This run uses the IHP SG13G2 PDK with a modified .lib file. The gates' delay, capacitance and power values were changed, so the results differ from those of the original IHP SG13G2. The other PDK files (.lef, .gds, wire RC) are unchanged.

$ cat src/rtl/ins_prefetch.sv
// Instruction prefetch: sequential word fetch into imem, PC-tagged DEPTH-entry buffer, valid/ready out.
// Latency: request at t, 1-cycle imem responds at t+1, instruction presented from t+2; 1 instr/cycle sustained.
// Backpressure: issue stops once outstanding requests plus buffered entries reach DEPTH; head holds while !ins_ready.

// Small synchronous FIFO with flush; head data is raw storage, the caller qualifies it with count.
module pf_fifo #(
    parameter int W     = 64,
    parameter int DEPTH = 4
) (
    input  logic                       clk,
    input  logic                       rst,
    input  logic                       flush_i,
    input  logic                       push_i,
    input  logic [W-1:0]               push_dat_i,
    input  logic                       pop_i,
    output logic [W-1:0]               head_dat_o,
    output logic [$clog2(DEPTH):0]     count_o
);
    localparam int PW = $clog2(DEPTH);
    localparam int CW = PW + 1;

    logic [W-1:0]  mem_q [DEPTH];
    logic [PW-1:0] rd_q, rd_d;
    logic [PW-1:0] wr_q, wr_d;
    logic [CW-1:0] cnt_q, cnt_d;

    // Pointer and occupancy next-state; flush empties the buffer and voids any same-cycle push/pop.
    always_comb begin
        rd_d  = rd_q;
        wr_d  = wr_q;
        cnt_d = cnt_q;
        if (flush_i) begin
            rd_d  = '0;
            wr_d  = '0;
            cnt_d = '0;
        end else begin
            if (push_i) wr_d = wr_q + PW'(1);
            if (pop_i)  rd_d = rd_q + PW'(1);
            cnt_d = cnt_q + CW'(push_i) - CW'(pop_i);
        end
    end

    // Pointer and occupancy registers.
    always_ff @(posedge clk or posedge rst) begin
        if (rst) begin
            rd_q  <= '0;
            wr_q  <= '0;
            cnt_q <= '0;
        end else begin
            rd_q  <= rd_d;
            wr_q  <= wr_d;
            cnt_q <= cnt_d;
        end
    end

    // Entry storage; contents are don't-care until written, so no reset is needed.
    always_ff @(posedge clk) begin
        if (push_i && !flush_i) begin
            mem_q[wr_q] <= push_dat_i;
        end
    end

    assign head_dat_o = mem_q[rd_q];
    assign count_o    = cnt_q;
endmodule

module ins_prefetch #(
    parameter int DEPTH = 4,
    parameter int AW    = 8,
    parameter int IW    = 32
) (
    input  logic                       clk,
    input  logic                       rstd,
    output logic                       imem_req,
    output logic [AW-1:0]              imem_addr,
    input  logic [IW-1:0]              imem_rdata,
    input  logic                       imem_rvalid,
    input  logic                       redirect,
    input  logic [31:0]                redirect_pc,
    output logic                       ins_valid,
    output logic [IW-1:0]              ins,
    output logic [31:0]                ins_pc,
    input  logic                       ins_ready,
    output logic [$clog2(DEPTH):0]     count
);
    localparam int CW = $clog2(DEPTH) + 1;

    typedef struct packed {
        logic [IW-1:0] ins;
        logic [31:0]   pc;
    } entry_t;

    logic [31:0]   fetch_pc_q, fetch_pc_d;
    logic [31:0]   resp_pc_q,  resp_pc_d;
    logic [CW-1:0] outst_q,    outst_d;
    logic [CW-1:0] discard_q,  discard_d;

    logic [CW:0]   inflight;
    logic          resp_drop;
    logic          push;
    logic          pop;
    entry_t        push_ent;
    entry_t        head_ent;

    // Credits: every request in flight already owns a buffer slot, so a push can never overflow.
    assign inflight  = {1'b0, outst_q} + {1'b0, count};
    assign imem_req  = !rstd && !redirect && (inflight < (CW+1)'(DEPTH));
    assign imem_addr = fetch_pc_q[AW-1:0];

    assign resp_drop = imem_rvalid && (discard_q != '0);
    assign push      = imem_rvalid && !resp_drop && !redirect;
    assign pop       = ins_valid && ins_ready && !redirect;
    assign push_ent  = '{ins: imem_rdata, pc: resp_pc_q};

    pf_fifo #(
        .W     ($bits(entry_t)),
        .DEPTH (DEPTH)
    ) u_fifo (
        .clk        (clk),
        .rst        (rstd),
        .flush_i    (redirect),
        .push_i     (push),
        .push_dat_i (push_ent),
        .pop_i      (pop),
        .head_dat_o (head_ent),
        .count_o    (count)
    );

    assign ins_valid = (count != '0);
    assign ins       = ins_valid ? head_ent.ins : '0;
    assign ins_pc    = ins_valid ? head_ent.pc  : '0;

    // Fetch/response PC, in-flight and discard bookkeeping; redirect overrides everything else.
    always_comb begin
        fetch_pc_d = fetch_pc_q;
        resp_pc_d  = resp_pc_q;
        outst_d    = outst_q + CW'(imem_req) - CW'(imem_rvalid);
        discard_d  = discard_q;
        if (imem_req)  fetch_pc_d = fetch_pc_q + 32'd1;
        if (push)      resp_pc_d  = resp_pc_q + 32'd1;
        if (resp_drop) discard_d  = discard_q - CW'(1);
        if (redirect) begin
            fetch_pc_d = redirect_pc;
            resp_pc_d  = redirect_pc;
            // Every request still in flight is now stale; any already marked for discard is part of
            // outstanding, so back-to-back redirects never over-count and swallow good responses.
            discard_d  = outst_q - CW'(imem_rvalid);
        end
    end

    // Control state registers.
    always_ff @(posedge clk or posedge rstd) begin
        if (rstd) begin
            fetch_pc_q <= '0;
            resp_pc_q  <= '0;
            outst_q    <= '0;
            discard_q  <= '0;
        end else begin
            fetch_pc_q <= fetch_pc_d;
            resp_pc_q  <= resp_pc_d;
            outst_q    <= outst_d;
            discard_q  <= discard_d;
        end
    end
endmodule

$ cat config.mk
export PLATFORM = ihp-sg13g2
export DESIGN_NAME = ins_prefetch
export DESIGN_NICKNAME = d
export VERILOG_FILES = /design/src/rtl/ins_prefetch.sv
export SDC_FILE = /design/constraint.sdc
export NUM_CORES = 1
export LEC_CHECK = 0
export CORE_ASPECT_RATIO = 1.4
export CORE_MARGIN = 30
export CORE_UTILIZATION = 50
export CTS_BUF_LIST = sg13g2_buf_16
export CTS_CLUSTER_DIAMETER = 120
export DETAILED_ROUTE_END_ITERATION = 12
export DONT_BUFFER_PORTS = 1
export LIB_FILES = /design/modified/sg13g2_stdcell_typ_1p20V_25C.lib
export PLACE_DENSITY = 0.71
export SETUP_SLACK_MARGIN = 0.1
export SYNTH_ARGS = -nofsm -noshare
export SYNTH_HDL_FRONTEND = slang
export SYNTH_SLANG_ARGS = --single-unit
$ cat constraint.sdc
create_clock -name clk -period 1.76 [get_ports clk]
set_input_delay 0.352 -clock clk [delete_from_list [all_inputs] [get_ports clk]]
set_output_delay 0.352 -clock clk [all_outputs]
set_load 0.01 [all_outputs]
$ cat ihp-sg13g2_excerpts/config.mk
# Excerpt of ihp-sg13g2/config.mk
# The design's config.mk overrides what is set with ?=.
export DONT_USE_CELLS += \
sg13g2_lgcp_1 \
sg13g2_sighold \
sg13g2_slgcp_1 \
sg13g2_dfrbp_2
export MIN_ROUTING_LAYER    ?= Metal2
export MAX_ROUTING_LAYER    ?= Metal5
$ cat ihp-sg13g2_excerpts/tech.lef
# Excerpt of ihp-sg13g2/lef/sg13g2_tech.lef
LAYER Metal2
  TYPE ROUTING ;
  DIRECTION VERTICAL ;
  PITCH 0.48 ;
  WIDTH 0.20 ;
END Metal2
LAYER Metal3
  TYPE ROUTING ;
  DIRECTION HORIZONTAL ;
  PITCH 0.42 ;
  WIDTH 0.20 ;
END Metal3
LAYER Metal4
  TYPE ROUTING ;
  DIRECTION VERTICAL ;
  PITCH 0.48 ;
  WIDTH 0.20 ;
END Metal4
LAYER Metal5
  TYPE ROUTING ;
  DIRECTION HORIZONTAL ;
  PITCH 0.42 ;
  WIDTH 0.20 ;
END Metal5
# Excerpt of ihp-sg13g2/lef/sg13g2_stdcell.lef
SITE CoreSite
  CLASS CORE ;
  SIZE 0.48 BY 3.78 ;
END CoreSite
$ cat ihp-sg13g2_excerpts/setRC.tcl
# Excerpt of ihp-sg13g2/setRC.tcl
# Resistance in kohm and capacitance in pF, per um of wire. Final timing uses extracted values instead.
set_layer_rc -layer Metal2 -resistance 2.53519E-03 -capacitance 1.69121E-04
set_layer_rc -layer Metal3 -resistance 1.54329E-03 -capacitance 1.82832E-04
set_layer_rc -layer Metal4 -resistance 6.31424E-04 -capacitance 1.66454E-04
set_layer_rc -layer Metal5 -resistance 6.84051E-04 -capacitance 8.57431E-05
set_wire_rc -signal -resistance 2.07259E-03 -capacitance 1.73072E-04
set_wire_rc -clock -resistance 2.48603E-03 -capacitance 1.44812E-04
$ cat ihp-sg13g2_excerpts/modified/cells.lib
/* modified .lib: these are not the original PDK's values */
/* An excerpt, not the whole library; the values are the modified ones that the flow read. Cells:
   for some kinds of gate, the type with the most instances after synthesis (run 1). Some cells of
   the worst setup path after layout (run 1) are included. Delay tables are given for some arcs of
   that path, cut to the rows and columns near its slews and loads. Of an arc's conditions, only
   those that set its delay on the path are kept. Further tables are examples, with their first few
   index points only. Other cells, attributes and tables are omitted. */
/* /design/modified/sg13g2_stdcell_typ_1p20V_25C.lib (modified) */
library (sg13g2_stdcell_typ_1p20V_25C) {
  delay_model : table_lookup;
  capacitive_load_unit (1,pf);
  leakage_power_unit : "1pW";
  time_unit : "1ns";
  voltage_unit : "1V";
  nom_voltage : 1.2;
  power_lut_template (POWER_7x7ds1) {
    variable_1 : input_transition_time;
    variable_2 : total_output_net_capacitance;
  }
  lu_table_template (TIMING_DELAY_7x7ds1) {
    variable_1 : input_net_transition;
    variable_2 : total_output_net_capacitance;
  }
  power_lut_template (passive_POWER_7x1ds1) {
    variable_1 : input_transition_time;
  }
  cell (sg13g2_a21oi_1) {
    area : 9.072;
    cell_leakage_power : 270.166;
    pin (Y) {
      direction : "output";
      function : "!((A1*A2)+B1)";
      timing () {
        related_pin : "A1";
        timing_sense : negative_unate;
        timing_type : combinational;
        cell_rise (TIMING_DELAY_7x7ds1) {
          index_1 ("0.0186, 0.0966");
          index_2 ("0.001, 0.0234, 0.039");
          values ( \
            "0.0394046, 0.150111, 0.225738", \
            "0.0610242, 0.177376, 0.25336" \
          );
        }
      }
    }
    pin (A1) {
      direction : "input";
      capacitance : 0.0036167;
    }
    pin (A2) {
      direction : "input";
      capacitance : 0.00365939;
    }
    pin (B1) {
      direction : "input";
      capacitance : 0.00345395;
    }
  }
  cell (sg13g2_and2_1) {
    area : 9.072;
    cell_leakage_power : 247.698;
    pin (X) {
      direction : "output";
      function : "(A*B)";
      timing () {
        related_pin : "A";
        timing_sense : positive_unate;
        timing_type : combinational;
        cell_rise (TIMING_DELAY_7x7ds1) {
          index_1 ("0.0186, 0.0966");
          index_2 ("0.001, 0.0234");
          values ( \
            "0.0424304, 0.0864525", \
            "0.0630318, 0.107677" \
          );
        }
      }
      internal_power () {
        related_pin : "B";
        rise_power (POWER_7x7ds1) {
          index_1 ("0.0186, 0.0966");
          index_2 ("0.001, 0.0234");
          values ( \
            "0.00802574, 0.00843911", \
            "0.00777254, 0.00814257" \
          );
        }
      }
    }
    pin (A) {
      direction : "input";
      capacitance : 0.00254256;
    }
    pin (B) {
      direction : "input";
      capacitance : 0.00253612;
    }
  }
  cell (sg13g2_buf_1) {
    area : 7.2576;
    cell_leakage_power : 307.784;
    pin (X) {
      direction : "output";
      function : "A";
      timing () {
        related_pin : "A";
        timing_sense : positive_unate;
        timing_type : combinational;
        cell_rise (TIMING_DELAY_7x7ds1) {
          index_1 ("0.0966, 0.174");
          index_2 ("0.0234, 0.039, 0.0648, 0.108");
          values ( \
            "0.110429, 0.142727, 0.195871, 0.284918", \
            "0.126376, 0.158614, 0.211846, 0.300774" \
          );
        }
      }
    }
    pin (A) {
      direction : "input";
      capacitance : 0.00321401;
    }
  }
  cell (sg13g2_dfrbpq_1) {
    area : 48.9888;
    cell_leakage_power : 1352.87;
    pin (Q) {
      direction : "output";
      function : "IQ";
      timing () {
        related_pin : "CLK";
        timing_sense : non_unate;
        timing_type : rising_edge;
        cell_rise (TIMING_DELAY_7x7ds1) {
          index_1 ("0.0186, 0.0966");
          index_2 ("0.0234, 0.039, 0.0648, 0.108");
          values ( \
            "0.186107, 0.222492, 0.282863, 0.383279", \
            "0.21815, 0.254633, 0.314703, 0.415184" \
          );
        }
      }
    }
    pin (CLK) {
      direction : "input";
      capacitance : 0.00271429;
      internal_power () {
        rise_power (passive_POWER_7x1ds1) {
          index_1 ("0.0186, 0.0966");
          values ( \
            "0.0165702, 0.0159907" \
          );
        }
      }
    }
    pin (D) {
      direction : "input";
      capacitance : 0.00139123;
    }
    pin (RESET_B) {
      direction : "input";
      capacitance : 0.00498493;
    }
    ff (IQ,IQN) {
      clear : "RESET_B'";
      clocked_on : "CLK";
      next_state : "D";
    }
  }
  cell (sg13g2_inv_1) {
    area : 5.4432;
    cell_leakage_power : 169.479;
    pin (Y) {
      direction : "output";
      function : "!(A)";
      timing () {
        related_pin : "A";
        timing_sense : negative_unate;
        timing_type : combinational;
        cell_rise (TIMING_DELAY_7x7ds1) {
          index_1 ("0.0186, 0.0966, 0.174");
          index_2 ("0.001, 0.0234");
          values ( \
            "0.0143953, 0.0594278", \
            "0.0278834, 0.0891653", \
            "0.0346215, 0.112721" \
          );
        }
      }
    }
    pin (A) {
      direction : "input";
      capacitance : 0.00341227;
    }
  }
  cell (sg13g2_mux2_1) {
    area : 18.144;
    cell_leakage_power : 576.433;
    pin (X) {
      direction : "output";
      function : "(!S*A0)+(S*A1)";
      timing () {
        related_pin : "A0";
        timing_sense : positive_unate;
        timing_type : combinational;
        cell_rise (TIMING_DELAY_7x7ds1) {
          index_1 ("0.0186, 0.0966, 0.174");
          index_2 ("0.001, 0.0234, 0.039");
          values ( \
            "0.0583219, 0.110455, 0.143224", \
            "0.0845385, 0.136917, 0.169757", \
            "0.102379, 0.155416, 0.188362" \
          );
        }
      }
      internal_power () {
        related_pin : "S";
        rise_power (POWER_7x7ds1) {
          index_1 ("0.0186, 0.0966");
          index_2 ("0.001, 0.0234");
          values ( \
            "0.00953061, 0.00993024", \
            "0.0094347, 0.00981407" \
          );
        }
      }
    }
    pin (A0) {
      direction : "input";
      capacitance : 0.00269713;
    }
    pin (A1) {
      direction : "input";
      capacitance : 0.00279807;
    }
    pin (S) {
      direction : "input";
      capacitance : 0.0048988;
    }
  }
  cell (sg13g2_nand2_1) {
    area : 7.2576;
    cell_leakage_power : 201.489;
    pin (Y) {
      direction : "output";
      function : "!(A*B)";
    }
    pin (A) {
      direction : "input";
      capacitance : 0.00392486;
    }
    pin (B) {
      direction : "input";
      capacitance : 0.00405024;
    }
  }
  cell (sg13g2_nand4_1) {
    area : 10.8864;
    pin (Y) {
      direction : "output";
      function : "!(A*B*C*D)";
      timing () {
        related_pin : "A";
        timing_sense : negative_unate;
        timing_type : combinational;
        cell_fall (TIMING_DELAY_7x7ds1) {
          index_1 ("0.0186, 0.0966, 0.174, 0.3294");
          index_2 ("0.001, 0.0234, 0.039");
          values ( \
            "0.0634278, 0.262193, 0.398174", \
            "0.092445, 0.299146, 0.435636", \
            "0.11289, 0.336047, 0.473396", \
            "0.142152, 0.402735, 0.546917" \
          );
        }
      }
    }
    pin (A) {
      direction : "input";
      capacitance : 0.0039046;
    }
    pin (B) {
      direction : "input";
      capacitance : 0.00409406;
    }
    pin (C) {
      direction : "input";
      capacitance : 0.00411954;
    }
    pin (D) {
      direction : "input";
      capacitance : 0.0040791;
    }
  }
  cell (sg13g2_nor2_1) {
    area : 7.2576;
    cell_leakage_power : 129.361;
    pin (Y) {
      direction : "output";
      function : "!(A+B)";
    }
    pin (A) {
      direction : "input";
      capacitance : 0.00395288;
    }
    pin (B) {
      direction : "input";
      capacitance : 0.00379478;
    }
  }
  cell (sg13g2_nor4_2) {
    area : 21.7728;
    pin (Y) {
      direction : "output";
      function : "!(A+B+C+D)";
      timing () {
        related_pin : "C";
        timing_sense : negative_unate;
        timing_type : combinational;
        cell_rise (TIMING_DELAY_7x7ds1) {
          index_1 ("0.0966, 0.174, 0.3294");
          index_2 ("0.001, 0.0468");
          values ( \
            "0.1048, 0.357292", \
            "0.119283, 0.379394", \
            "0.140055, 0.424179" \
          );
        }
      }
    }
    pin (A) {
      direction : "input";
      capacitance : 0.00748654;
    }
    pin (B) {
      direction : "input";
      capacitance : 0.00743231;
    }
    pin (C) {
      direction : "input";
      capacitance : 0.00737368;
    }
    pin (D) {
      direction : "input";
      capacitance : 0.00719416;
    }
  }
  cell (sg13g2_o21ai_1) {
    area : 9.072;
    cell_leakage_power : 248.214;
    pin (Y) {
      direction : "output";
      function : "!((A1+A2)*B1)";
      timing () {
        related_pin : "A2";
        timing_sense : negative_unate;
        timing_type : combinational;
        cell_rise (TIMING_DELAY_7x7ds1) {
          index_1 ("0.0186, 0.0966");
          index_2 ("0.001, 0.0234, 0.039");
          values ( \
            "0.0584838, 0.216364, 0.323736", \
            "0.0878974, 0.251992, 0.359716" \
          );
        }
      }
    }
    pin (A1) {
      direction : "input";
      capacitance : 0.00354013;
    }
    pin (A2) {
      direction : "input";
      capacitance : 0.00350763;
    }
    pin (B1) {
      direction : "input";
      capacitance : 0.00337011;
    }
  }
  cell (sg13g2_or3_1) {
    area : 12.7008;
    cell_leakage_power : 308.465;
    pin (X) {
      direction : "output";
      function : "(A+B+C)";
      timing () {
        related_pin : "A";
        timing_sense : positive_unate;
        timing_type : combinational;
        cell_rise (TIMING_DELAY_7x7ds1) {
          index_1 ("0.0186, 0.0966");
          index_2 ("0.001, 0.0234");
          values ( \
            "0.0632653, 0.129553", \
            "0.103333, 0.170007" \
          );
        }
      }
    }
    pin (A) {
      direction : "input";
      capacitance : 0.00300931;
    }
    pin (B) {
      direction : "input";
      capacitance : 0.00293205;
    }
    pin (C) {
      direction : "input";
      capacitance : 0.00278757;
    }
  }
  cell (sg13g2_tiehi) {
    area : 7.2576;
    cell_leakage_power : 115.552;
    pin (L_HI) {
      direction : "output";
      function : "1";
    }
  }
  cell (sg13g2_xnor2_1) {
    area : 14.5152;
    pin (Y) {
      direction : "output";
      function : "!(A^B)";
      timing () {
        related_pin : "B";
        timing_sense : positive_unate;
        timing_type : combinational;
        when : "A";
        cell_fall (TIMING_DELAY_7x7ds1) {
          index_1 ("0.0186, 0.0966, 0.174");
          index_2 ("0.001, 0.0234");
          values ( \
            "0.0503579, 0.114233", \
            "0.0727706, 0.138335", \
            "0.0873236, 0.153698" \
          );
        }
      }
    }
    pin (A) {
      direction : "input";
      capacitance : 0.00781429;
    }
    pin (B) {
      direction : "input";
      capacitance : 0.00707275;
    }
  }
  cell (sg13g2_xor2_1) {
    area : 14.5152;
    cell_leakage_power : 487.917;
    pin (X) {
      direction : "output";
      function : "(A^B)";
    }
    pin (A) {
      direction : "input";
      capacitance : 0.00798593;
    }
    pin (B) {
      direction : "input";
      capacitance : 0.0071385;
    }
  }
}
Results with the modified .lib:
# [Cells and area after synthesis (run 1), for the excerpt's cell types]
[synth_cell_usage] lib_cell="dfrbpq_1" n=309 area_um2=15137.5
[synth_cell_usage] lib_cell="mux2_1" n=253 area_um2=4590.4
[synth_cell_usage] lib_cell="and2_1" n=69 area_um2=626.0
[synth_cell_usage] lib_cell="o21ai_1" n=49 area_um2=444.5
[synth_cell_usage] lib_cell="nand2_1" n=46 area_um2=333.8
[synth_cell_usage] lib_cell="buf_1" n=42 area_um2=304.8
[synth_cell_usage] lib_cell="xor2_1" n=26 area_um2=377.4
[synth_cell_usage] lib_cell="nand4_1" n=22 area_um2=239.5
[synth_cell_usage] lib_cell="nor2_1" n=19 area_um2=137.9
[synth_cell_usage] lib_cell="inv_1" n=17 area_um2=92.5
[synth_cell_usage] lib_cell="xnor2_1" n=14 area_um2=203.2
[synth_cell_usage] lib_cell="a21oi_1" n=5 area_um2=45.4
[synth_cell_usage] lib_cell="nor4_2" n=3 area_um2=65.3
[synth_cell_usage] lib_cell="or3_1" n=3 area_um2=38.1
[synth_cell_usage] lib_cell="tiehi" n=1 area_um2=7.3
[synth_cell_usage] lib_cell="other types (20)" n=173 area_um2=3675.8
[synth_cell_usage] lib_cell="all cells" n=1051 area_um2=26319.5

# [Cell delays on the worst setup path of the routed design (run 1)]
# Extracted parasitics: loads include the wires, and delays are computed at the effective capacitance, not at the whole load.
[layout_launch] path_kind="register to register" launch_clock_arrival_ns=0.2085
[layout_path_arcs] lib_cell="dfrbpq_1" arc="CLK to Q" edges="rise to rise" input_wire_delay_ns=0.0000 input_transition_ns=0.0181 fanout=7 load_cap_pF=0.0400 arc_delay_ns=0.2241
[layout_path_arcs] lib_cell="nand4_1" arc="C to Y" edges="rise to fall" input_wire_delay_ns=0.0008 input_transition_ns=0.1404 fanout=3 load_cap_pF=0.0192 arc_delay_ns=0.2962
[layout_path_arcs] lib_cell="nor4_2" arc="C to Y" edges="fall to rise" input_wire_delay_ns=0.0002 input_transition_ns=0.2723 fanout=1 load_cap_pF=0.0053 arc_delay_ns=0.1582
[layout_path_arcs] lib_cell="buf_1" arc="A to X" edges="rise to rise" input_wire_delay_ns=0.0000 input_transition_ns=0.1212 fanout=7 load_cap_pF=0.0559 arc_delay_ns=0.1809
[layout_path_arcs] lib_cell="buf_1" arc="A to X" edges="rise to rise" input_wire_delay_ns=0.0030 input_transition_ns=0.1718 fanout=7 load_cap_pF=0.0386 arc_delay_ns=0.1572
[layout_path_arcs] lib_cell="nand4_1" arc="A to Y" edges="rise to fall" input_wire_delay_ns=0.0002 input_transition_ns=0.1207 fanout=1 load_cap_pF=0.0097 arc_delay_ns=0.1810
[layout_path_arcs] lib_cell="xnor2_1" arc="B to Y" edges="fall to fall" input_wire_delay_ns=0.0001 input_transition_ns=0.1698 fanout=1 load_cap_pF=0.0039 arc_delay_ns=0.0950
[layout_path_arcs] lib_cell="o21ai_1" arc="A2 to Y" edges="fall to rise" input_wire_delay_ns=0.0000 input_transition_ns=0.0348 fanout=1 load_cap_pF=0.0035 arc_delay_ns=0.0821
[layout_path_end] t_arrival_ns=1.5877 required_ns=1.8580 slack_ns=0.2703

Results with the modified .lib:
==> results of run 1 <==
-- sequential cells by signal, indices dropped and copies added, names as in the netlist --
| name | count |
|---|---|
| u_fifo.rd_q | 2 |
| u_fifo.wr_q | 2 |
| u_fifo.count_o | 3 |
| discard_q | 3 |
| resp_pc_q | 32 |
| outst_q | 3 |
| u_fifo.mem_q | 256 |
| fetch_pc_q | 8 |
-- metal layers --
| layer | part of all wire (%) | global-route usage [%] | vias up |
|---|---|---|---|
| Metal1 | - | - | 4508 |
| Metal2 | 55 | 18.1 | 3782 |
| Metal3 | 44 | 11.6 | 57 |
| Metal4 | 0.77 | 0 | 2 |
| Metal5 | 0.0021 | 0 | - |
-- cell families after synthesis --
family | count (synthesis) | synth area share [%]
compound gates | 61 | 2.18
xor+xnor | 40 | 2.21
buf+inv | 99 | 3.44
flops | 309 | 57.5
mux | 321 | 27.0
other cells | 1 | 0.0276
simple gates | 220 | 7.62
-- cell type report --
type	count	share of cell area, %
clock buffers	49	7.28
clock inverters	1	0.0238
inverters	17	0.303
multi-input cells	642	33.6
flip-flops and latches	309	49.6
tie cells	256	6.09
repair buffers	114	3.07
-- power by group through the flow --
| stage | registers, W | clock network, W | logic (W) |
|---|---|---|---|
| 2_1_floorplan | 0.0180 | 0 | 0.00279 |
| 3_3_place_gp | 0.0183 | 0 | 0.00326 |
| 3_5_place_dp | 0.0183 | 0 | 0.00330 |
| 4_1_cts | 0.0183 | 0.00862 | 0.00333 |
| 5_1_grt | 0.0184 | 0.00888 | 0.00356 |
| 6_report | 0.0182 | 0.00857 | 0.00328 |
-- Yosys cell counts (all sizes together) --
cell / count / share of area (%)
mux4: 64 / 9.3
a22oi: 4 / 0.16
mux2: 257 / 18
nor2b: 10 / 0.34
a21o: 2 / 0.097
or2: 1 / 0.034
nand3: 21 / 0.72
a221oi: 1 / 0.055
o21ai: 49 / 1.7
dlygate4sd2: 1 / 0.055
nor4: 8 / 0.45
nor3: 7 / 0.27
nand2: 46 / 1.3
and3: 1 / 0.048
xnor2: 14 / 0.77
a21oi: 5 / 0.17
nand4: 22 / 0.91
nand2b: 8 / 0.28
xor2: 26 / 1.4
or3: 3 / 0.14
and2: 69 / 2.4
tiehi: 1 / 0.028
and4: 1 / 0.055
nand3b: 4 / 0.19
nor2: 19 / 0.52
dfrbpq: 309 / 58
inv: 17 / 0.35
buf: 81 / 3.0
-- path summary, 6_finish.rpt --
| path | startpoint | to | depth (start not counted) |
|---|---|---|---|
| max in group asynchronous | rstd | resp_pc_q[23] | 4 |
| worst max register to register | resp_pc_q[4] | resp_pc_q[21] | 7 |
| min in group asynchronous | rstd | outst_q[2] | 2 |
| worst max-delay path | resp_pc_q[4] | resp_pc_q[21] | 7 |
| worst min register to register | u_fifo.mem_q[3][0] | u_fifo.mem_q[3][0] | 1 |
| worst min-delay path | imem_rvalid | discard_q[0] | 1 |
-- stage by stage --
stage	total power, W	instances
final	0.0301	1388
after floorplan	0.0208	1306
after detailed placement	0.0216	1338
after global routing	0.0308	1388
after global placement	0.0215	1338
after CTS	0.0302	1388
-- worst reg2reg max path, stage by stage (launching register included) --
cell and delay [ns]:
dfrbpq_1 0.22, nand4_1 0.30, nor4_2 0.16, buf_1 0.18, buf_1 0.16, nand4_1 0.18, xnor2_1 0.10, o21ai_1 0.08
==> run summary, run 1 <==
Outcome -> completed
Tcrit/Tclk final -> 84.6%
Final hold slack -> 0.211 ns
Routed wl Metal4 -> 364 um
Iter 0 DRT Violations -> 323
Maximum clock rate -> 671 MHz
Largest stage delay, worst path -> 0.30 ns
H-Tree Depth -> 3
DRC Markers -> 0
Commonest non-fill, non-tap cells in the layout -> 309 x dfrbpq_1, 256 x tiehi, 253 x mux2_1
Vias -> 8,349
CTS Hold Bufs -> 0
Commonest non-fill, non-tap cell in the layout -> dfrbpq_1
Final Max Tran Viols -> 0
NetSw -> 0.00421 W
GR Overflow Total -> 0
Initial antenna violation count -> 0
Hold/Removal Path Class -> in2reg
Pre-antenna DRT Iters -> 4
CP delay by family, top -> simple AND/OR/NAND/NOR gates
Row count -> 71
CTS tree -> built
Total negative setup slack -> 0 ns
Core Box Area -> 0.0519 mm^2
Leak Pwr -> 3280 nW
Fin area -> 0.0305 mm^2
Clock-pin slew on the worst setup and hold paths -> 0.02 ns
Seq/Total Area, Yosys -> 57.5%
Placed cell areas -> 0.0283 mm^2
Clock Sinks -> 309
Post-Syn Area -> 0.0263 mm^2
Pwr dens -> 986 mW/mm^2
Nets@finish -> 1,457
Clock Tree Root -> buf_16
CTS buffer count -> 48
Worst skew pair latency -> 0.21 ns
Global-route wire length before repair -> 70.7 mm
CP endpoint kind -> register
Post_cts resized -> 0
Die Span Y -> 331 um
WP data required -> 1.86 ns
Share of layout cells above drive strength 1 -> 5.55%
Crit-path cells -> nand4_1, nor4_2, buf_1, buf_1, nand4_1, xnor2_1, o21ai_1
Die Wd -> 254 um
Largest net degree at the start of global routing -> 82
Worst slack, placed -> 0.295 ns
Part of the power in registers -> 60.6%
Tap Cells -> 0
CP max FO -> 7
Total GRT Usage -> 7.27%
Setup bufs post-CTS -> 0
R2R setup slack -> 0.27 ns
Post-layout min period -> 1.49 ns
Yosys cell types -> 35
Mapped Cells -> 1,051
Util after Layout -> 58.8%
Setup Viol. Count Final -> 0
Antenna violation net count after detailed routing -> 0
CP max stage cell -> nand4_1
I/O pins -> 146
Avg Synthesized Cell Area -> 25.0 um^2
Starting Density -> 50.7%
Layout area overhead -> 16.0%
Comb pwr share -> 10.9%
DRT Wirelength -> 47.2 mm
Arrival time at the worst endpoint -> 1.59 ns
Total of max-cap violations -> 0
Die area -> 0.0842 mm^2
Slew headroom -> 85.5%
Critical path class -> reg2reg
WL/cell -> 34.0 um
Crit start category -> register
Clock Path Buffers -> 3
Routed vias/inst -> 6.02
Sw Ratio -> 14.0%
Seq cells post-synth -> 309
Maximum VDD drop -> 14,100 uV
Worst Max-Slew Pin Slew -> 0.364 ns
Post-Route Skew -> 0.00605 ns
Layout fillers -> 2,498
Cell internal pwr -> 0.0259 W
Antenna cell count -> 0
Placer Congestion -> 0.520
Clock power share -> 28.5%
Vias in the first global route -> 9,246
Buffers added on ports -> 0
Metal2 WL -> 26.1 mm
Max-fanout violation count -> 0
Final Hold Fails -> 0
Multi-input gate area -> 0.0103 mm^2
FF/Latch Area -> 0.0151 mm^2
Yosys warns -> 1
RSZ-0062 raised after global routing -> no
Crit path buf inv count -> 2
DP HPWL -> 36.3 mm
Routed wl Metal3 -> 20.7 mm
Setup WS post-layout -> 0.270 ns
No activity file was read; power rests on OpenSTA's default activity.
==> inputs of run 2 (changes only) <==
Clock period 1.76 ns to 1.4 ns, I/O delays scaled along.
Results with the modified .lib:
==> run summary, run 2 (same netlist as run 1, synthesis figures left out) <==
Worst skew pair latency -> 0.21 ns (about the same)
CTS tree -> built
Final Max Tran Viols -> 0 (unchanged)
Commonest non-fill, non-tap cells in the layout -> 299 x dfrbpq_1, 256 x tiehi, 253 x mux2_1
Outcome -> finished with violations
Core Box Area -> 0.0519 mm^2 (unchanged)
Layout area overhead -> 18.1%
Total GRT Usage -> 7.30% (+0.033 points)
Hold/Removal Path Class -> in2reg
H-Tree Depth -> 3 (unchanged)
Maximum clock rate -> 803 MHz (+20%)
Commonest non-fill, non-tap cell in the layout -> dfrbpq_1
Slew headroom -> 86.4% (+0.94 points)
Iter 0 DRT Violations -> 397 (+23%)
Antenna violation net count after detailed routing -> 0 (unchanged)
I/O pins -> 146 (unchanged)
Setup Viol. Count Final -> 0 (unchanged)
Largest Register -> u_fifo.mem_q
Nets@finish -> 1,493 (+2.5%)
Arrival time at the worst endpoint -> 1.34 ns (-0.25 ns)
DRC Markers -> 0 (unchanged)
Worst Max-Slew Pin Slew -> 0.341 ns (-0.0235 ns)
R2R Path Start -> resp_pc_q[14]
Buffers added on ports -> 0 (unchanged)
Clock Sinks -> 309 (unchanged)
Leak Pwr -> 3250 nW (-0.94%)
Starting Density -> 50.7% (unchanged)
Setup WS post-layout -> 0.155 ns (-0.115 ns)
Hold Path Stages -> 1 (unchanged)
Die Span Y -> 331 um (unchanged)
DRT Wirelength -> 47.7 mm (+1.1%)
Die area -> 0.0842 mm^2 (unchanged)
Worst slack, placed -> 0.0353 ns (-0.260 ns)
Crit start category -> register
Tcrit/Tclk final -> 88.9% (+4.3 points)
RSZ-0062 raised after global routing -> yes
DP HPWL -> 35.8 mm (-1.1%)
Largest registers -> u_fifo.mem_q x256, resp_pc_q x32, fetch_pc_q x8
Die Wd -> 254 um (unchanged)
Post-layout min period -> 1.24 ns (-0.245 ns)
Final Hold Fails -> 0 (unchanged)
Row count -> 71 (unchanged)
R2R setup slack -> 0.16 ns (-0.11 ns)
Total negative setup slack -> 0 ns (unchanged)
Placer Congestion -> 0.518 (-0.44%)
Antenna cell count -> 0 (unchanged)
Min-delay src -> imem_rvalid
Largest net degree at the start of global routing -> 82 (unchanged)
Total of max-cap violations -> 0 (unchanged)
Initial antenna violation count -> 0 (unchanged)
Vias -> 8,524 (+2.1%)
Clock-pin slew on the worst setup and hold paths -> 0.02 ns (about the same)
Worst flop-to-flop path endpoint -> resp_pc_q[19]
CP endpoint kind -> register
Layout fillers -> 2,457 (-1.6%)
CP max FO -> 7 (unchanged)
Maximum VDD drop -> 20,000 uV (+41%)
GR Overflow Total -> 0 (unchanged)
Global-route wire length before repair -> 71.2 mm (+0.71%)
Pwr dens -> 1220 mW/mm^2 (+24%)
Share of layout cells above drive strength 1 -> 10.0% (+4.5 points)
Max-fanout violation count -> 1 (+1)
Clock Path Buffers -> 3 (unchanged)
Critical path class -> reg2reg
Vias in the first global route -> 9,271 (+0.27%)
Post-Route Skew -> 0.00805 ns (+0.00200 ns)
Routed vias/inst -> 5.99 (-0.49%)
Failing checks -> fanout limit
CTS buffer count -> 48 (unchanged)
Pre-antenna DRT Iters -> 4 (unchanged)
CTS Hold Bufs -> 0 (unchanged)
Min-Delay Endpoint -> discard_q[0]
R2R depth -> 6 (-1)
Util after Layout -> 59.9% (+1.1 points)
Max FFs per register -> 256 (unchanged)
WL/cell -> 33.5 um (-1.5%)
Tap Cells -> 0 (unchanged)
WP data required -> 1.50 ns (-0.36 ns)
Clock Tree Root -> buf_16
run 2: metrics by stage:
step           std cells  area [um^2]  power, W  hold slack (ns)
6_report            1424        31100    0.0380            0.131
5_1_grt             1424        31100    0.0390           0.0893
4_1_cts             1412        30800    0.0381           0.0961
3_5_place_dp        1355        28500    0.0272            0.246
3_3_place_gp        1355        28500    0.0271            0.245
2_1_floorplan       1306        28200    0.0262            0.237
run 2: repair_timing:
action / 4_1_cts / 5_1_grt
pin swaps: 6 / 15
resized for setup: 8 / 34
setup endpoints to repair: 65 / 186
setup buffers: 7 / 12
run 2: power by group:
group	switching, W	internal (W)
combinational	0.00163	0.00276
sequential	0.000774	0.0221
clock	0.00292	0.00786
run 2: worst max path at each step:
stage                         from            end  slack [ns]  depth (start not counted)
floorplan              imem_rvalid   resp_pc_q[5]        0.13                          7
detailed placement   resp_pc_q[14]  resp_pc_q[25]        0.04                          6
global route          resp_pc_q[6]  resp_pc_q[25]        0.06                          7
CTS                 u_fifo.rd_q[0]     ins_pc[12]        0.08                          4
global placement     resp_pc_q[14]  resp_pc_q[24]        0.12                          6
finish               resp_pc_q[14]  resp_pc_q[19]        0.16                          6
run 2: worst max-delay path: stages (launching register included):
cell      delay [ns]
dfrbpq_1        0.21
nand4_1         0.19
buf_1           0.11
nor2_1          0.21
nand4_1         0.22
xor2_1          0.10
o21ai_1         0.09
run 2: cell type report:
type | count | area, um^2 | area share (%)
repair buffers | 150 | 1440 | 4.62
inverters | 17 | 92.5 | 0.298
tie cells | 256 | 1860 | 5.98
clock inverters | 1 | 7.26 | 0.0234
flip-flops and latches | 309 | 15200 | 48.8
clock buffers | 49 | 2220 | 7.15
multi-input cells | 642 | 10300 | 33.1
run 2: routing by layer:
| metal | up-vias | track usage (%) | wire, um |
|---|---|---|---|
| Metal5 | - | 0 | 0 |
| Metal4 | 0 | 0 | 384 |
| Metal3 | 69 | 11.5 | 20900 |
| Metal2 | 3872 | 18.3 | 26400 |
| Metal1 | 4583 | - | - |
==> inputs of run 3 (changes only) <==
Settings changed: CORE_UTILIZATION 50 to 40, MAX_ROUTING_LAYER set to Metal4, PLACE_DENSITY 0.71 to 0.67.
Results with the modified .lib:
==> run summary, run 3 (same netlist as run 1, synthesis figures left out) <==
Outcome -> completed
Largest registers -> u_fifo.mem_q x256, resp_pc_q x32, fetch_pc_q x8
R2R setup slack -> 0.16 ns (about the same)
Maximum VDD drop -> 18,500 uV (-7.3%)
Hold/Removal Path Class -> in2reg
RSZ-0062 raised after global routing -> yes
CP max FO -> 7 (unchanged)
R2R Path Start -> resp_pc_q[14]
Crit start category -> register
Pwr dens -> 1220 mW/mm^2 (about the same)
Layout fillers -> 3,543 (+44%)
Placer Congestion -> 0.666 (+29%)
WL/cell -> 34.5 um (+3.0%)
I/O pins -> 146 (unchanged)
Largest net degree at the start of global routing -> 82 (unchanged)
Share of layout cells above drive strength 1 -> 9.45% (-0.59 points)
Iter 0 DRT Violations -> 306 (-23%)
Clock Path Buffers -> 3 (unchanged)
Clock Tree Root -> buf_16
Leak Pwr -> 4920 nW (+51%)
CTS buffer count -> 48 (unchanged)
Tcrit/Tclk final -> 88.4% (-0.46 points)
Worst Max-Slew Pin Slew -> 0.393 ns (+0.0520 ns)
Core Box Area -> 0.0655 mm^2 (+26%)
Util after Layout -> 47.5% (-12 points)
Max-fanout violation count -> 0 (-1)
Final Max Tran Viols -> 0 (unchanged)
Vias in the first global route -> 9,377 (+1.1%)
Vias -> 8,501 (-0.27%)
Pre-antenna DRT Iters -> 4 (unchanged)
WP data required -> 1.50 ns (about the same)
Clock Sinks -> 309 (unchanged)
Die Span Y -> 364 um (+9.7%)
Arrival time at the worst endpoint -> 1.34 ns (about the same)
Row count -> 80 (+13%)
Slew headroom -> 84.3% (-2.1 points)
Buffers added on ports -> 0 (unchanged)
Min-delay src -> imem_rvalid
Global-route wire length before repair -> 72.5 mm (+1.8%)
Die area -> 0.101 mm^2 (+20%)
GR Overflow Total -> 0 (unchanged)
CTS Hold Bufs -> 0 (unchanged)
Clock-pin slew on the worst setup and hold paths -> 0.02 ns (about the same)
DP HPWL -> 37.5 mm (+4.7%)
Post-layout min period -> 1.24 ns (-0.00651 ns)
Placed cell areas -> 0.0286 mm^2 (+0.27%)
Antenna cell count -> 0 (unchanged)
Critical path class -> reg2reg
DRT Wirelength -> 49.2 mm (+3.3%)
Routed wl Metal3 -> 23.9 mm (+14%)
Commonest non-fill, non-tap cells in the layout -> 307 x dfrbpq_1, 256 x tiehi, 253 x mux2_1
H-Tree Depth -> 3 (unchanged)
Routed vias/inst -> 5.95 (-0.55%)
Die Wd -> 277 um (+9.0%)
Antenna violation net count after detailed routing -> 0 (unchanged)
Total negative setup slack -> 0 ns (unchanged)
Total of max-cap violations -> 0 (unchanged)
Post-Route Skew -> 0.00632 ns (-0.00173 ns)
Routed wl Metal4 -> 271 um (-29%)
Min-Delay Endpoint -> discard_q[0]
Maximum clock rate -> 808 MHz (+0.53%)
CTS tree -> built
Metal2 WL -> 25.1 mm (-5.1%)
Nets@finish -> 1,497 (+0.27%)
Setup Viol. Count Final -> 0 (unchanged)
Worst skew pair latency -> 0.21 ns (about the same)
Commonest non-fill, non-tap cell in the layout -> dfrbpq_1
Hold Path Stages -> 1 (unchanged)
Largest Register -> u_fifo.mem_q
Final Hold Fails -> 0 (unchanged)
Layout area overhead -> 18.1% (about the same)
Starting Density -> 40.2% (-10 points)
CP endpoint kind -> register
Fin area -> 0.0311 mm^2 (about the same)
Tap Cells -> 0 (unchanged)
Max FFs per register -> 256 (unchanged)
R2R depth -> 7 (+1)
Worst flop-to-flop path endpoint -> resp_pc_q[27]
DRC Markers -> 0 (unchanged)
Initial antenna violation count -> 0 (unchanged)
Total GRT Usage -> 8.77% (+1.5 points)
-- run 3: cell count changes in the layout (fill, tap and decap cells not counted), moves of 2 or more --
cell / delta
buf_1: +3
dfrbpq_2: -8
nor3_1: +2
nor3_2: -2
dfrbpq_1: +8
buf_4: +3
-- run 3: worst max-delay path by stage --
stage | start | endpoint | slack [ns] | cells after the start
final | resp_pc_q[14] | resp_pc_q[27] | 0.16 | 7
after global routing | resp_pc_q[13] | resp_pc_q[27] | 0.07 | 7
after CTS | u_fifo.count_o[0] | ins_pc[26] | 0.10 | 5
after detailed placement | redirect | u_fifo.mem_q[2][19] | 0.004 | 8
after global placement | redirect | u_fifo.mem_q[0][41] | 0.09 | 6
after floorplan | imem_rvalid | resp_pc_q[5] | 0.13 | 7
-- run 3: final cells by class --
class	instances	area [um^2]	share of cell area, %
Clock buffer	49	2220	7.15
Multi-Input combinational cell	642	10300	33.1
Clock inverter	1	7.26	0.0233
Tie cell	256	1860	5.98
Inverter	17	92.5	0.298
Sequential cell	309	15100	48.7
Timing Repair Buffer	154	1470	4.73
-- run 3: per-stage QoR --
stage	cells	total power, W	hold WS [ns]	setup slack, ns
2_1_floorplan	1306	0.0262	0.237	0.128
3_3_place_gp	1364	0.0272	0.245	0.0932
3_5_place_dp	1365	0.0273	0.246	0.00390
4_1_cts	1421	0.0382	0.104	0.100
5_1_grt	1428	0.0390	0.103	0.0683
6_report	1428	0.0381	0.141	0.162
-- run 3: metal layers --
metal,global-route usage (%),part of all wire [%],up-vias
Metal4,0,0.55,0
Metal3,11.1,48,75
Metal2,14.5,51,3834
Metal1,-,-,4592
Metal5,-,0,-
-- run 3: timing repair --
item	in CTS	in global routing
gates resized for setup	11	29
pin swaps	4	7
setup endpoints to repair	59	87
setup buffers	6	7
-- run 3: power by group --
| group | switching (W) | total [W] | internal (W) |
|---|---|---|---|
| registers | 0.000814 | 0.0229 | 0.0221 |
| clock network | 0.00294 | 0.0108 | 0.00787 |
| logic | 0.00162 | 0.00436 | 0.00274 |
| total | 0.00538 | 0.0381 | 0.0327 |
-- run 3: critical path, stage by stage (launching register included) --
cell and delay, ns:
dfrbpq_1 0.22, nand4_1 0.16, buf_1 0.13, nor4_2 0.16, buf_2 0.10, nand4_1 0.17, xor2_1 0.10, o21ai_1 0.08
